### src/rtl/control_cmd_writeregion.sv
// Region-write command consumer: header (x0,y0,w-1,h-1) then clipped payload to FB RAM.
// Optional CMD_REGION_WRAP_EN: wrap coordinates instead of clipping.
module control_cmd_writeregion #(
  parameter int PIXEL_WIDTH     = 64,
  parameter int PIXEL_HEIGHT    = 32,
  parameter int BYTES_PER_PIXEL = 2,
  parameter int COORD_BITS      = 8,
  localparam int CB = (PIXEL_WIDTH > 1) ? $clog2(PIXEL_WIDTH) : 1,
  localparam int RB = (PIXEL_HEIGHT > 1) ? $clog2(PIXEL_HEIGHT) : 1,
  localparam int PB = (BYTES_PER_PIXEL > 1) ? $clog2(BYTES_PER_PIXEL) : 1,
  localparam int AW = RB + CB + PB
) (
  input  logic          clk,
  input  logic          reset,
  input  logic          enable,
  input  logic [7:0]    data_in,
  output logic [AW-1:0] addr,
  output logic [7:0]    data_out,
  output logic          ram_write_enable,
  output logic          ram_access_start,
  output logic          busy,
  output logic          done
);

  localparam int XW = COORD_BITS + 1;

  localparam logic [2:0] S_IDLE = 3'd0;
  localparam logic [2:0] S_HDRY = 3'd1;
  localparam logic [2:0] S_HDRW = 3'd2;
  localparam logic [2:0] S_HDRH = 3'd3;
  localparam logic [2:0] S_PAY  = 3'd4;
  localparam logic [2:0] S_DONE = 3'd5;

  localparam logic [PB-1:0] PIX_TOP = PB'(BYTES_PER_PIXEL - 1);

  logic [2:0]            state_q, state_d;
  logic [COORD_BITS-1:0] x0_q, x0_d;
  logic [COORD_BITS-1:0] y0_q, y0_d;
  logic [COORD_BITS-1:0] wm1_q, wm1_d;
  logic [COORD_BITS-1:0] hm1_q, hm1_d;
  logic [COORD_BITS-1:0] col_q, col_d;
  logic [COORD_BITS-1:0] row_q, row_d;
  logic [PB-1:0]         pix_q, pix_d;
  logic [AW-1:0]         addr_q, addr_d;
  logic [7:0]            data_q, data_d;
  logic                  we_q, we_d;
  logic                  tog_q, tog_d;
  logic                  busy_q, busy_d;
  logic                  done_q, done_d;

  logic [XW-1:0] x_sum, y_sum;
  logic [CB-1:0] x_pos;
  logic [RB-1:0] y_pos;
  logic          hit;
  logic          last;

  assign x_sum = XW'(x0_q) + XW'(col_q);
  assign y_sum = XW'(y0_q) + XW'(row_q);

`ifdef CMD_REGION_WRAP_EN
  // Wrap is gated only by the latched origin, not by the running position.
  assign x_pos = CB'(x_sum % XW'(PIXEL_WIDTH));
  assign y_pos = RB'(y_sum % XW'(PIXEL_HEIGHT));
  assign hit   = (XW'(x0_q) < XW'(PIXEL_WIDTH)) &&
                 (XW'(y0_q) < XW'(PIXEL_HEIGHT));
`else
  assign x_pos = CB'(x_sum);
  assign y_pos = RB'(y_sum);
  assign hit   = (x_sum < XW'(PIXEL_WIDTH)) &&
                 (y_sum < XW'(PIXEL_HEIGHT));
`endif

  assign last = (row_q == hm1_q) && (col_q == wm1_q) &&
                (pix_q == '0);

  always_comb begin
    state_d = state_q;
    x0_d    = x0_q;
    y0_d    = y0_q;
    wm1_d   = wm1_q;
    hm1_d   = hm1_q;
    col_d   = col_q;
    row_d   = row_q;
    pix_d   = pix_q;
    addr_d  = addr_q;
    data_d  = data_q;
    we_d    = we_q;
    tog_d   = tog_q;
    busy_d  = busy_q;
    done_d  = 1'b0;
    unique case (1'b1)
      (state_q == S_IDLE): begin
        if (enable) begin
          x0_d    = COORD_BITS'(data_in);
          busy_d  = 1'b1;
          state_d = S_HDRY;
        end
      end
      (state_q == S_HDRY): begin
        if (enable) begin
          y0_d    = COORD_BITS'(data_in);
          state_d = S_HDRW;
        end
      end
      (state_q == S_HDRW): begin
        if (enable) begin
          wm1_d   = COORD_BITS'(data_in);
          state_d = S_HDRH;
        end
      end
      (state_q == S_HDRH): begin
        if (enable) begin
          hm1_d   = COORD_BITS'(data_in);
          col_d   = '0;
          row_d   = '0;
          pix_d   = PIX_TOP;
          state_d = S_PAY;
        end
      end
      (state_q == S_PAY): begin
        if (enable) begin
          data_d = data_in;
          we_d   = 1'b1;
          if (hit) begin
            addr_d = {y_pos, x_pos, pix_q};
            tog_d  = ~tog_q;
          end
          if (pix_q == '0) begin
            pix_d = PIX_TOP;
            if (col_q == wm1_q) begin
              col_d = '0;
              row_d = row_q + 1'b1;
            end else begin
              col_d = col_q + 1'b1;
            end
          end else begin
            pix_d = pix_q - 1'b1;
          end
          if (last) begin
            done_d  = 1'b1;
            state_d = S_DONE;
          end
        end
      end
      (state_q == S_DONE): begin
        busy_d  = 1'b0;
        we_d    = 1'b0;
        data_d  = '0;
        state_d = S_IDLE;
      end
      default: state_d = S_IDLE;
    endcase
  end

  always_ff @(posedge clk or negedge reset) begin
    if (!reset) begin
      state_q <= S_IDLE;
      x0_q    <= '0;
      y0_q    <= '0;
      wm1_q   <= '0;
      hm1_q   <= '0;
      col_q   <= '0;
      row_q   <= '0;
      pix_q   <= '0;
      addr_q  <= '0;
      data_q  <= '0;
      we_q    <= 1'b0;
      tog_q   <= 1'b0;
      busy_q  <= 1'b0;
      done_q  <= 1'b0;
    end else begin
      state_q <= state_d;
      x0_q    <= x0_d;
      y0_q    <= y0_d;
      wm1_q   <= wm1_d;
      hm1_q   <= hm1_d;
      col_q   <= col_d;
      row_q   <= row_d;
      pix_q   <= pix_d;
      addr_q  <= addr_d;
      data_q  <= data_d;
      we_q    <= we_d;
      tog_q   <= tog_d;
      busy_q  <= busy_d;
      done_q  <= done_d;
    end
  end

  assign addr             = addr_q;
  assign data_out         = data_q;
  assign ram_write_enable = we_q;
  assign ram_access_start = tog_q;
  assign busy             = busy_q;
  assign done             = done_q;

endmodule
### config.mk
export PLATFORM = asap7
export DESIGN_NAME = control_cmd_writeregion
export DESIGN_NICKNAME = d
export VERILOG_FILES = /design/src/rtl/control_cmd_writeregion.sv
export SDC_FILE = /design/constraint.sdc
export NUM_CORES = 1
export LEC_CHECK = 0
export BUFFER_PORTS_ARGS = -buffer_cell BUFx2_ASAP7_75t_R
export CAP_MARGIN = 40
export CORE_ASPECT_RATIO = 1.1
export CORE_MARGIN = 0.5
export CORE_UTILIZATION = 50
export CORNER = BC
export DETAILED_ROUTE_END_ITERATION = 8
export PLACE_DENSITY_LB_ADDON = 0.3
export SLEW_MARGIN = 20
export SYNTH_ARGS = -nofsm -noshare
export SYNTH_HDL_FRONTEND = slang
export SYNTH_SLANG_ARGS = --single-unit
### constraint.sdc
# times in ps, capacitances in fF
create_clock -name clk -period 420 [get_ports clk]
set_clock_uncertainty 10 [all_clocks]
set_input_delay 63 -clock clk [delete_from_list [all_inputs] [get_ports clk]]
set_output_delay 63 -clock clk [all_outputs]
set_load 5 [all_outputs]
==> results of run 1 <==
-- sequential cells by signal, summed over array words and instances, names as in the netlist --
| name | cells |
|---|---|
| state_q | 3 |
| addr | 12 |
| done | 1 |
| wm1_q | 8 |
| data_out | 8 |
| pix_q | 1 |
| hm1_q | 8 |
| busy | 1 |
| ram_access_start | 1 |
| x0_q | 8 |
| col_q | 8 |
| row_q | 8 |
| y0_q | 8 |
| ram_write_enable | 1 |
-- cell usage after synthesis, types with 2 or more instances --
cell type    instances  area (um^2)
AND2x2              14        1.225
AND3x1              18        1.575
AND4x1               2       0.2041
AND5x1               2       0.2333
AO21x1              39        3.412
AO221x1              2       0.2916
AO22x1               8        1.050
AOI21x1              2       0.2333
AOI22x1              3       0.4374
BUFx2               24        1.750
BUFx3                2       0.1750
BUFx4f               2       0.2333
BUFx6f               3       0.4374
DFFASRHQNx1         76        28.81
FAx1                 2       0.4082
INVx1               43        1.881
MAJx2                8        1.050
NAND2x1             22        1.925
NOR2x1              36        3.149
OA211x2              6       0.6998
OA21x2              18        1.837
OA222x2              2       0.3499
OA22x2               2       0.2916
OAI21x1              6       0.6998
OAI22x1              2       0.2916
OR2x2                7       0.6124
OR3x1               10       0.8748
OR4x1                9       0.9185
OR5x1                9        1.050
XNOR2x2             20        3.208
XOR2x2              26        4.170
-- stage by stage --
stage | total power, mW | setup slack, ps | instances | hold WS (ps) | cell area (um^2)
floorplan | 1.151 | 115.9 | 507 | 27.42 | 68.02
finish | 1.417 | 74.40 | 617 | 11.61 | 73.05
detailed placement | 1.219 | 77.67 | 601 | 28.63 | 71.08
global placement | 1.210 | 82.96 | 599 | 28.38 | 70.44
global route | 1.466 | 62.87 | 617 | 12.33 | 73.05
CTS | 1.421 | 73.92 | 617 | 12.79 | 73.05
-- worst paths after layout --
kind	startpoint	endpoint	slack, ps	depth (start not counted)
setup / recovery	row_q[1]$_DFFE_PN0P_	addr[1]$_DFFE_PN0P_	74	10
hold / removal	reset	busy$_DFFE_PN0P_	12	1
setup reg to reg	row_q[1]$_DFFE_PN0P_	addr[1]$_DFFE_PN0P_	74	10
hold reg to reg	busy$_DFFE_PN0P_	busy$_DFFE_PN0P_	29	1
max in group asynchronous	reset	addr[0]$_DFFE_PN0P_	331	2
min in group clk	data_in[7]	hm1_q[7]$_DFFE_PN0P_	23	2
-- cells by family after synthesis --
| logic type | count (synthesis) | synth area share, % |
|---|---|---|
| fa+ha+maj | 10 | 2.252 |
| xor+xnor | 47 | 11.67 |
| buf+inv | 75 | 7.320 |
| flops | 76 | 44.50 |
| simple gates | 131 | 18.67 |
| other cells | 1 | 0.06757 |
| compound gates | 92 | 15.52 |
-- metal layers --
metal | vias to the layer above | track usage (%) | wire length [um]
M2 | 2310 | 23.73 | 432
M6 | 0 | 0 | 0
M7 | - | 0 | 0
M1 | 1544 | - | -
M4 | 18 | 1.893 | 98
M3 | 245 | 18.71 | 559
M5 | 0 | 2.529 | 18
-- where the power goes --
part | internal (mW) | switching, mW
clock | 0.110 | 0.0944
sequential | 0.400 | 0.141
combinational | 0.376 | 0.297
-- area by class of cell --
cell class	instances	area share [%]
clock inverter	2	0.2196
timing repair buffer	38	4.591
tap	88	3.513
sequential	76	39.44
multi-input combinational	280	42.63
inverter	43	2.575
tie	76	4.551
clock buffer	14	2.475
==> run metrics, run 1 <==
status completed; Yosys reg bits 76; Final Critical Period between 300 and 400 ps; final sum of negative setup slack 0 ps; type of destination of the critical path flop; final period utilization 82.29%; number of diodes added for antenna fixing 0; number of unique standard cell types used by synthesis 38; Worst-Skew Late Latency 47 ps; detail-routed via count per cell 6.673; max-slew violations 0; mean cell area of the mapped netlist 0.1498 um^2; cell area after technology mapping 64.74 um^2; Syn. warnings 1; total overflow reported by the global router 0; count of input and output buffers 34; PD cells 19400 nW/um^2; crit-path max FO 13; critical path, cell by cell INVx1 > FAx1 > OAI21x1 > AO221x1 > AND2x2 > AO221x1 > OR5x1 > BUFx6f > NAND2x1 > OA21x2; count of routing violations after the opening detailed-route iteration 88; area of the multi-input gates 31.14 um^2; Buf+Inv Stages, Crit Path 2; hold violation count in the final report 0; final wirelength roughly 1100 um; synthesized instance count 432; wire length of the first global-routing pass 1828 um; class of the tightest hold or removal check primary input to async pin; proportion of layout cells with a drive suffix above 1 30.06%; number of cell rows 44; delay of the slowest cell on the worst path 65 ps; Die X-Extent 11.85 um; TritonCTS clock tree done; io pins 35; FF/Latch Area 28.81 um^2; GP Congestion approximately 0.53; commonest cells after routing, fill and taps aside 76 x DFFASRHQNx1, 76 x TIEHIx1, 43 x INVx1; Finished Core Util 56.93%; via count of the first global-routing pass 3798; worst path arrival time ~370 ps; total half-perimeter wirelength after legalization and detailed placement 820.4 um; # hold bufs at CTS 0; max-capacitance violation count 0; filler cell count around 640; most prevalent standard cell on the critical path AO221x1; starting utilization of the core area 50.45%; growth of design area from synthesis to finish 12.84%; per-cell routed wire length 1.796 um; Die ar. 153.2 um^2; worst supply voltage drop on vdd 5.409 mV; main flop type after synthesis DFFASRHQNx1; clk sink count 76; Chip Height around 13 um; number of antenna-violating nets in the routed design 0; fraction of registers with async set or reset after synthesis 100.0%; type of element launching the critical path flop; unrepaired setup endpoints after global routing false; normalized max-slew margin 63.21%; Bufs on Longest Clock Path 2; Worst-Margin Slew 117.7 ps; via total after detailed routing 4117; total of endpoints with negative setup slack in the final report 0; total setup buffers inserted after CTS 0; cells resized by post-CTS repair 0; number of design rule violations left after detail routing 0; clock transition at the registers of the reported paths between 15 and 20 ps; Root Driver BUFx4; area of the core about 130 um^2; H-Tree Level Count 3; GRT Resource Usage Total 9.553%; master of the slowest instance on the critical path OR5x1; # nets final 537; upper clock frequency limit 2894 MHz; Top Family by Delay on Critical Path simple AND/OR/NAND/NOR gates; drt first pass iters 4; sequential-to-total area share from yosys stat ~45%; class of the most critical setup path flop to flop; largest net degree at the start of global routing 33; Critical Path RT between 400 and 500 ps; static leakage power 38.19 nW; TritonCTS buffer count 9
Power figures use the tool's default switching activity.
==> run 2: changes to the inputs <==
==> constraint.sdc (replaced) <==
# times in ps, capacitances in fF
create_clock -name clk -period 310 [get_ports clk]
set_clock_uncertainty 10 [all_clocks]
set_input_delay 46.5 -clock clk [delete_from_list [all_inputs] [get_ports clk]]
set_output_delay 46.5 -clock clk [all_outputs]
set_load 5 [all_outputs]
==> run metrics, run 2 (synthesis gave the netlist of run 1 again) <==
number of design rule violations left after detail routing 0 (unchanged); status completed; growth of design area from synthesis to finish 13.67%; class of the most critical setup path flop to flop; via count of the first global-routing pass 3948 (+3.9%); static leakage power 38.86 nW (+1.8%); cell area reported after detailed placement 71.84 um^2 (+1.1%); Worst-Skew Late Latency 48 ps (about the same); type of destination of the critical path flop; number of antenna-violating nets in the routed design 0 (unchanged); GRT Resource Usage Total 9.495% (-0.058 points); proportion of layout cells with a drive suffix above 1 31.86% (+1.8 points); area of the core 128.3 um^2 (unchanged); Die X-Extent 11.85 um (unchanged); upper clock frequency limit 3370 MHz (+16%); net load switching power 724.5 uW (+36%); Largest register FFs 12 (unchanged); wire length of the first global-routing pass 1846 um (+0.98%); final period utilization 95.72% (+13 points); TritonCTS clock tree done; GP Congestion 0.5354 (+1.3%); clk sink count 76 (unchanged); post-route cell area 73.59 um^2 (+0.74%); # hold bufs at CTS 0 (unchanged); worst path arrival time 321 ps (-50 ps); Final Critical Period 296.7 ps (-48.86 ps); number of cell rows 44 (unchanged); starting utilization of the core area 50.45% (unchanged); type of element launching the critical path flop; Worst-Margin Slew 133.4 ps (+15.67 ps); total of endpoints with negative setup slack in the final report 0 (unchanged); part of the power in the clock network 13.1% (-1.3 points); hold violation count in the final report 0 (unchanged); number of diodes added for antenna fixing 0 (unchanged); count of input and output buffers 34 (unchanged); max-slew violations 0 (unchanged); Die ar. 153.2 um^2 (unchanged); Critical Path RT 334 ps (-111 ps); H-Tree Level Count 3 (unchanged); M2 wire length 426 um (-1.4%); Chip Height 12.93 um (unchanged); cells resized by post-CTS repair 0 (unchanged); drt first pass iters 4 (unchanged); class of the tightest hold or removal check primary input to async pin; final wirelength 1094 um (-1.3%); per-cell routed wire length 1.734 um (-3.5%); largest net degree at the start of global routing 39 (+18%); worst supply voltage drop on vdd 7.782 mV (+44%); normalized max-slew margin 58.32% (-4.9 points); wire length on M3 559 um (unchanged); Root Driver BUFx4; unrepaired setup endpoints after global routing false; PD cells 26120 nW/um^2 (+35%); clock transition at the registers of the reported paths 19 ps (about the same); Final Total Pwr 1.922 mW (+36%); Gate power share 50.7% (+3.3 points); total overflow reported by the global router 0 (unchanged); crit-path max FO 25 (+12); io pins 35 (unchanged); commonest cells after routing, fill and taps aside 76 x DFFASRHQNx1, 76 x TIEHIx1, 43 x INVx1; total half-perimeter wirelength after legalization and detailed placement 813.2 um (-0.88%); detailed-routed wire length on M4 94 um (-4.1%); TritonCTS buffer count 9 (unchanged); max-capacitance violation count 0 (unchanged); total setup buffers inserted after CTS 0 (unchanged); via total after detailed routing 4081 (-0.87%); net switching share of the total power 37.70% (+0.16 points); detail-routed via count per cell 6.468 (-3.1%); share of total power in sequential cells 36.2% (-1.9 points); Top Layer Used M5; internal power consumption 1.197 mW (+35%); count of routing violations after the opening detailed-route iteration 75 (-15%); final sum of negative setup slack 0 ps (unchanged); Bufs on Longest Clock Path 2 (unchanged); # nets final 551 (+2.6%)
==> run 2: area by class of cell <==
cell class | count | area (um^2)
clock buffer | 13 | 1.516
clock inverter | 3 | 0.2333
fill | 695 | 54.72
inverter | 43 | 1.881
multi-input combinational | 280 | 31.14
sequential | 76 | 28.81
tap | 88 | 2.566
tie | 76 | 3.324
timing repair buffer | 52 | 4.112
==> run 2: per-stage QoR <==
step | std cells | setup slack [ps] | hold WS, ps | utilization (%)
final | 631 | 13.26 | 4.941 | 57.35
after global routing | 631 | 6.264 | 5.022 | 57.35
after CTS | 631 | 14.01 | 5.866 | 57.35
after detailed placement | 615 | 17.77 | 28.88 | 55.99
after global placement | 615 | 22.35 | 28.46 | 55.99
after floorplan | 507 | 5.850 | 19.60 | -
==> run 2: path summary, 6_finish.rpt <==
kind / from / endpoint / slack, ps / depth (start not counted)
worst max-delay path: row_q[0]$_DFFE_PN0P_ / addr[9]$_DFFE_PN0P_ / 13 / 10
worst min-delay path: reset / busy$_DFFE_PN0P_ / 5 / 1
worst max register to register: row_q[0]$_DFFE_PN0P_ / addr[9]$_DFFE_PN0P_ / 13 / 10
worst min register to register: busy$_DFFE_PN0P_ / busy$_DFFE_PN0P_ / 29 / 1
max in group asynchronous: reset / x0_q[4]$_DFFE_PN0P_ / 203 / 2
min in group clk: data_in[7] / y0_q[7]$_DFFE_PN0P_ / 6 / 2
==> run 2: metal layers <==
metal / global-route usage (%) / vias up
M4: 2.107 / 18
M2: 22.97 / 2288
M3: 19.24 / 202
M1: - / 1573
M5: 2.066 / 0
M6: 0 / 0
M7: 0 / -
==> run 2: power groups by stage <==
stage | Sequential [mW] | Clock (mW) | Combinational, mW
2_1_floorplan | 0.660 | 0 | 0.899
3_3_place_gp | 0.704 | 0 | 0.965
3_5_place_dp | 0.707 | 0 | 0.974
4_1_cts | 0.697 | 0.253 | 0.977
5_1_grt | 0.708 | 0.264 | 1.02
6_report | 0.696 | 0.251 | 0.974
==> run 2: critical path, cell delays in order (launching register included) <==
cell and delay, ps:
DFFASRHQNx1 55, NOR2x1 17, FAx1 29, OAI21x1 17, AO221x1 27, AND2x2 17, AO221x1 20, OR5x1 35
BUFx6f 24, NAND2x1 12, OA21x2 17
==> run 3: changes to the inputs <==
--- a/config.mk
+++ b/config.mk
@@ -5,15 +5,15 @@
 export SDC_FILE = /design/constraint.sdc
 export NUM_CORES = 1
 export LEC_CHECK = 0
+export ABC_AREA = 1
 export BUFFER_PORTS_ARGS = -buffer_cell BUFx2_ASAP7_75t_R
 export CAP_MARGIN = 40
 export CORE_ASPECT_RATIO = 1.1
 export CORE_MARGIN = 0.5
-export CORE_UTILIZATION = 50
+export CORE_UTILIZATION = 56
 export CORNER = BC
 export DETAILED_ROUTE_END_ITERATION = 8
 export PLACE_DENSITY_LB_ADDON = 0.3
-export SLEW_MARGIN = 20
 export SYNTH_ARGS = -nofsm -noshare
 export SYNTH_HDL_FRONTEND = slang
 export SYNTH_SLANG_ARGS = --single-unit
==> run metrics, run 3 <==
upper clock frequency limit 3529 MHz (+4.7%); PD cells 12530 nW/um^2 (-52%); Critical Path RT 334 ps (about the same); TritonCTS clock tree done; static leakage power 48.52 nW (+25%); most numerous cell in the Yosys netlist NOR2x1; share of the synthesized area in the top cell type 36.89% (-7.6 points); count of routing violations after the opening detailed-route iteration 83 (+11%); wire length on M3 676 um (+21%); largest cells by area after synthesis DFFASRHQNx1 37%, NOR2x1 9.4%, XOR2x2 6.6%; commonest non-fill, non-tap cell in the layout NOR2x1; Chip Height 13.39 um (+3.5%); final period utilization 91.41% (-4.3 points); final sum of negative setup slack 0 ps (unchanged); max-slew violations 0 (unchanged); max-capacitance violation count 0 (unchanged); fraction of registers with async set or reset after synthesis 100.0% (unchanged); endpoint of the lowest-slack register-to-register path addr[9]$_DFFE_PN0P_; mean cell area of the mapped netlist 0.1394 um^2 (-6.9%); H-Tree Level Count 3 (unchanged); GP Congestion 0.5403 (+0.92%); # hold bufs at CTS 0 (unchanged); area of the multi-input gates 41.99 um^2 (+35%); hold violation count in the final report 0 (unchanged); wire length of the first global-routing pass 2106 um (+14%); Bufs on Longest Clock Path 2 (unchanged); main flop type after synthesis DFFASRHQNx1; Final Total Pwr 1.069 mW (-44%); number of antenna-violating nets in the routed design 0 (unchanged); type of element launching the critical path flop; starting utilization of the core area 57.50% (+7.0 points); hold path start data_in[7]; post-synthesis cell type with the largest combined area DFFASRHQNx1; Die X-Extent 12.26 um (+3.5%); count of input and output buffers 34 (unchanged); clk sink count 76 (unchanged); proportion of layout cells with a drive suffix above 1 24.73% (-7.1 points); cells resized by post-CTS repair 0 (unchanged); worst supply voltage drop on vdd 8.531 mV (+9.6%); # nets final 663 (+20%); crit-path max FO 13 (-48%); FF/Latch Area 28.81 um^2 (unchanged); most common library cells after synthesis 84 x NOR2x1, 76 x DFFASRHQNx1, 70 x INVx1; M2 wire length 449 um (+5.4%); detail-routed via count per cell 6.200 (-4.1%); worst path arrival time 307 ps (-13 ps); growth of design area from synthesis to finish 9.280%; total half-perimeter wirelength after legalization and detailed placement 975.6 um (+20%); final wirelength 1247 um (+14%); hold path cells 2; per-cell routed wire length 1.674 um (-3.5%); largest net degree at the start of global routing 40 (+2.6%); status completed; clock transition at the registers of the reported paths 18 ps (about the same); Yosys reg bits 76 (unchanged); class of the tightest hold or removal check primary input to flop; io pins 35 (unchanged); type of destination of the critical path flop; filler cell count 718 (+3.3%); end point of the most critical hold path data_out[7]$_DFFE_PN0P_; via count of the first global-routing pass 4509 (+14%); Final Critical Period 283.4 ps (-13.37 ps); via total after detailed routing 4619 (+13%); Die ar. 164.1 um^2 (+7.1%); post-route cell area 85.34 um^2 (+16%); Worst-Skew Late Latency 48 ps (about the same); Largest register FFs 12 (unchanged); area of the core 135.8 um^2 (+5.9%); sequential-to-total area share from yosys stat 36.89% (-7.6 points); cell area reported after detailed placement 83.54 um^2 (+16%); total overflow reported by the global router 0 (unchanged); normalized max-slew margin 57.43% (-0.88 points); cell area after technology mapping 78.09 um^2 (+21%); drt first pass iters 3 (-1); Worst R2R Path Depth 10 (unchanged); total setup buffers inserted after CTS 0 (unchanged); synthesized instance count 560 (+30%); source of the worst register-to-register timing path x0_q[1]$_DFFE_PN0P_; detailed-routed wire length on M4 103 um (+9.6%); unrepaired setup endpoints after global routing false; Root Driver BUFx4; number of unique standard cell types used by synthesis 37 (-2.6%); number of cell rows 45 (+2.3%); number of design rule violations left after detail routing 0 (unchanged); total of endpoints with negative setup slack in the final report 0 (unchanged); GRT Resource Usage Total 10.14% (+0.64 points); Syn. warnings 1 (unchanged); commonest cells after routing, fill and taps aside 84 x NOR2x1, 76 x DFFASRHQNx1, 76 x TIEHIx1; TritonCTS buffer count 9 (unchanged); Worst-Margin Slew 136.2 ps (+2.831 ps); minimum setup slack among reg-to-reg paths 27 ps (+13 ps); Finished Core Util 62.83% (+5.5 points); class of the most critical setup path flop to flop; number of diodes added for antenna fixing 0 (unchanged)
[run 3: critical path: stages, from the launching register on]
cell and delay, ps:
DFFASRHQNx1 56, INVx1 22, FAx1 26, INVx1 16, NAND2x1 14, AOI21x1 11
AOI21x1 14, XOR2x2 25, NAND3x2 38, NOR3x1 24, NOR2x2 9
[run 3: worst max path at each step]
stage | start | to | slack [ps] | cells after the start
after CTS | x0_q[1]$_DFFE_PN0P_ | addr[10]$_DFFE_PN0P_ | 26 | 10
after global placement | x0_q[1]$_DFFE_PN0P_ | addr[9]$_DFFE_PN0P_ | 36 | 10
after global routing | x0_q[1]$_DFFE_PN0P_ | addr[9]$_DFFE_PN0P_ | 14 | 10
final | x0_q[1]$_DFFE_PN0P_ | addr[9]$_DFFE_PN0P_ | 27 | 10
after detailed placement | x0_q[1]$_DFFE_PN0P_ | addr[10]$_DFFE_PN0P_ | 29 | 10
after floorplan | col_q[1]$_DFFE_PN0P_ | ram_access_start$_DFFE_PN0P_ | 52 | 12
[run 3: area by class of cell]
type / count / area share [%]
Clock buffer: 13 / 1.845
Clock inverter: 3 / 0.2563
Inverter: 74 / 3.895
Multi-Input combinational cell: 369 / 49.21
Sequential cell: 76 / 33.76
Tap cell: 90 / 3.075
Tie cell: 76 / 3.895
Timing Repair Buffer: 44 / 4.066
[run 3: cells by family (layout without fill, tap and decap cells)]
group                      Yosys count  after routing  synth area share [%]
and+or+nand+nor                    196            196                 26.03
AOI/OAI and AO/OA                  119            119                 16.52
buffers and inverters              114            134                 9.279
DFF                                 76             76                 36.89
xor gates and xnor gates            52             52                 10.70
adders and majority gates            2              2                0.5228
other                                1             76               0.05601
[run 3: where the power goes]
group	internal (mW)	leakage (nW)	total [mW]	switching, mW
combinational	0.218	38.2	0.460	0.242
sequential	0.310	8.91	0.348	0.0380
clock	0.129	1.41	0.262	0.133
total	0.656	48.5	1.07	0.413
[run 3: metal layers]
| layer | up-vias | share of wire [%] | GRT usage [%] |
|---|---|---|---|
| M7 | - | 0 | 0 |
| M6 | 0 | 0 | 0 |
| M5 | 0 | 1.4 | 2.334 |
| M4 | 15 | 8.3 | 2.421 |
| M3 | 180 | 54 | 21.95 |
| M2 | 2578 | 36 | 22.50 |
| M1 | 1846 | - | - |
[run 3: stage by stage]
stage | setup WS [ps] | std cells | hold WS, ps
6_report | 26.64 | 745 | 7.645
5_1_grt | 14.15 | 745 | 3.841
4_1_cts | 26.06 | 745 | 5.445
3_5_place_dp | 29.08 | 729 | 38.04
3_3_place_gp | 35.60 | 729 | 37.98
2_1_floorplan | 51.72 | 635 | 19.60
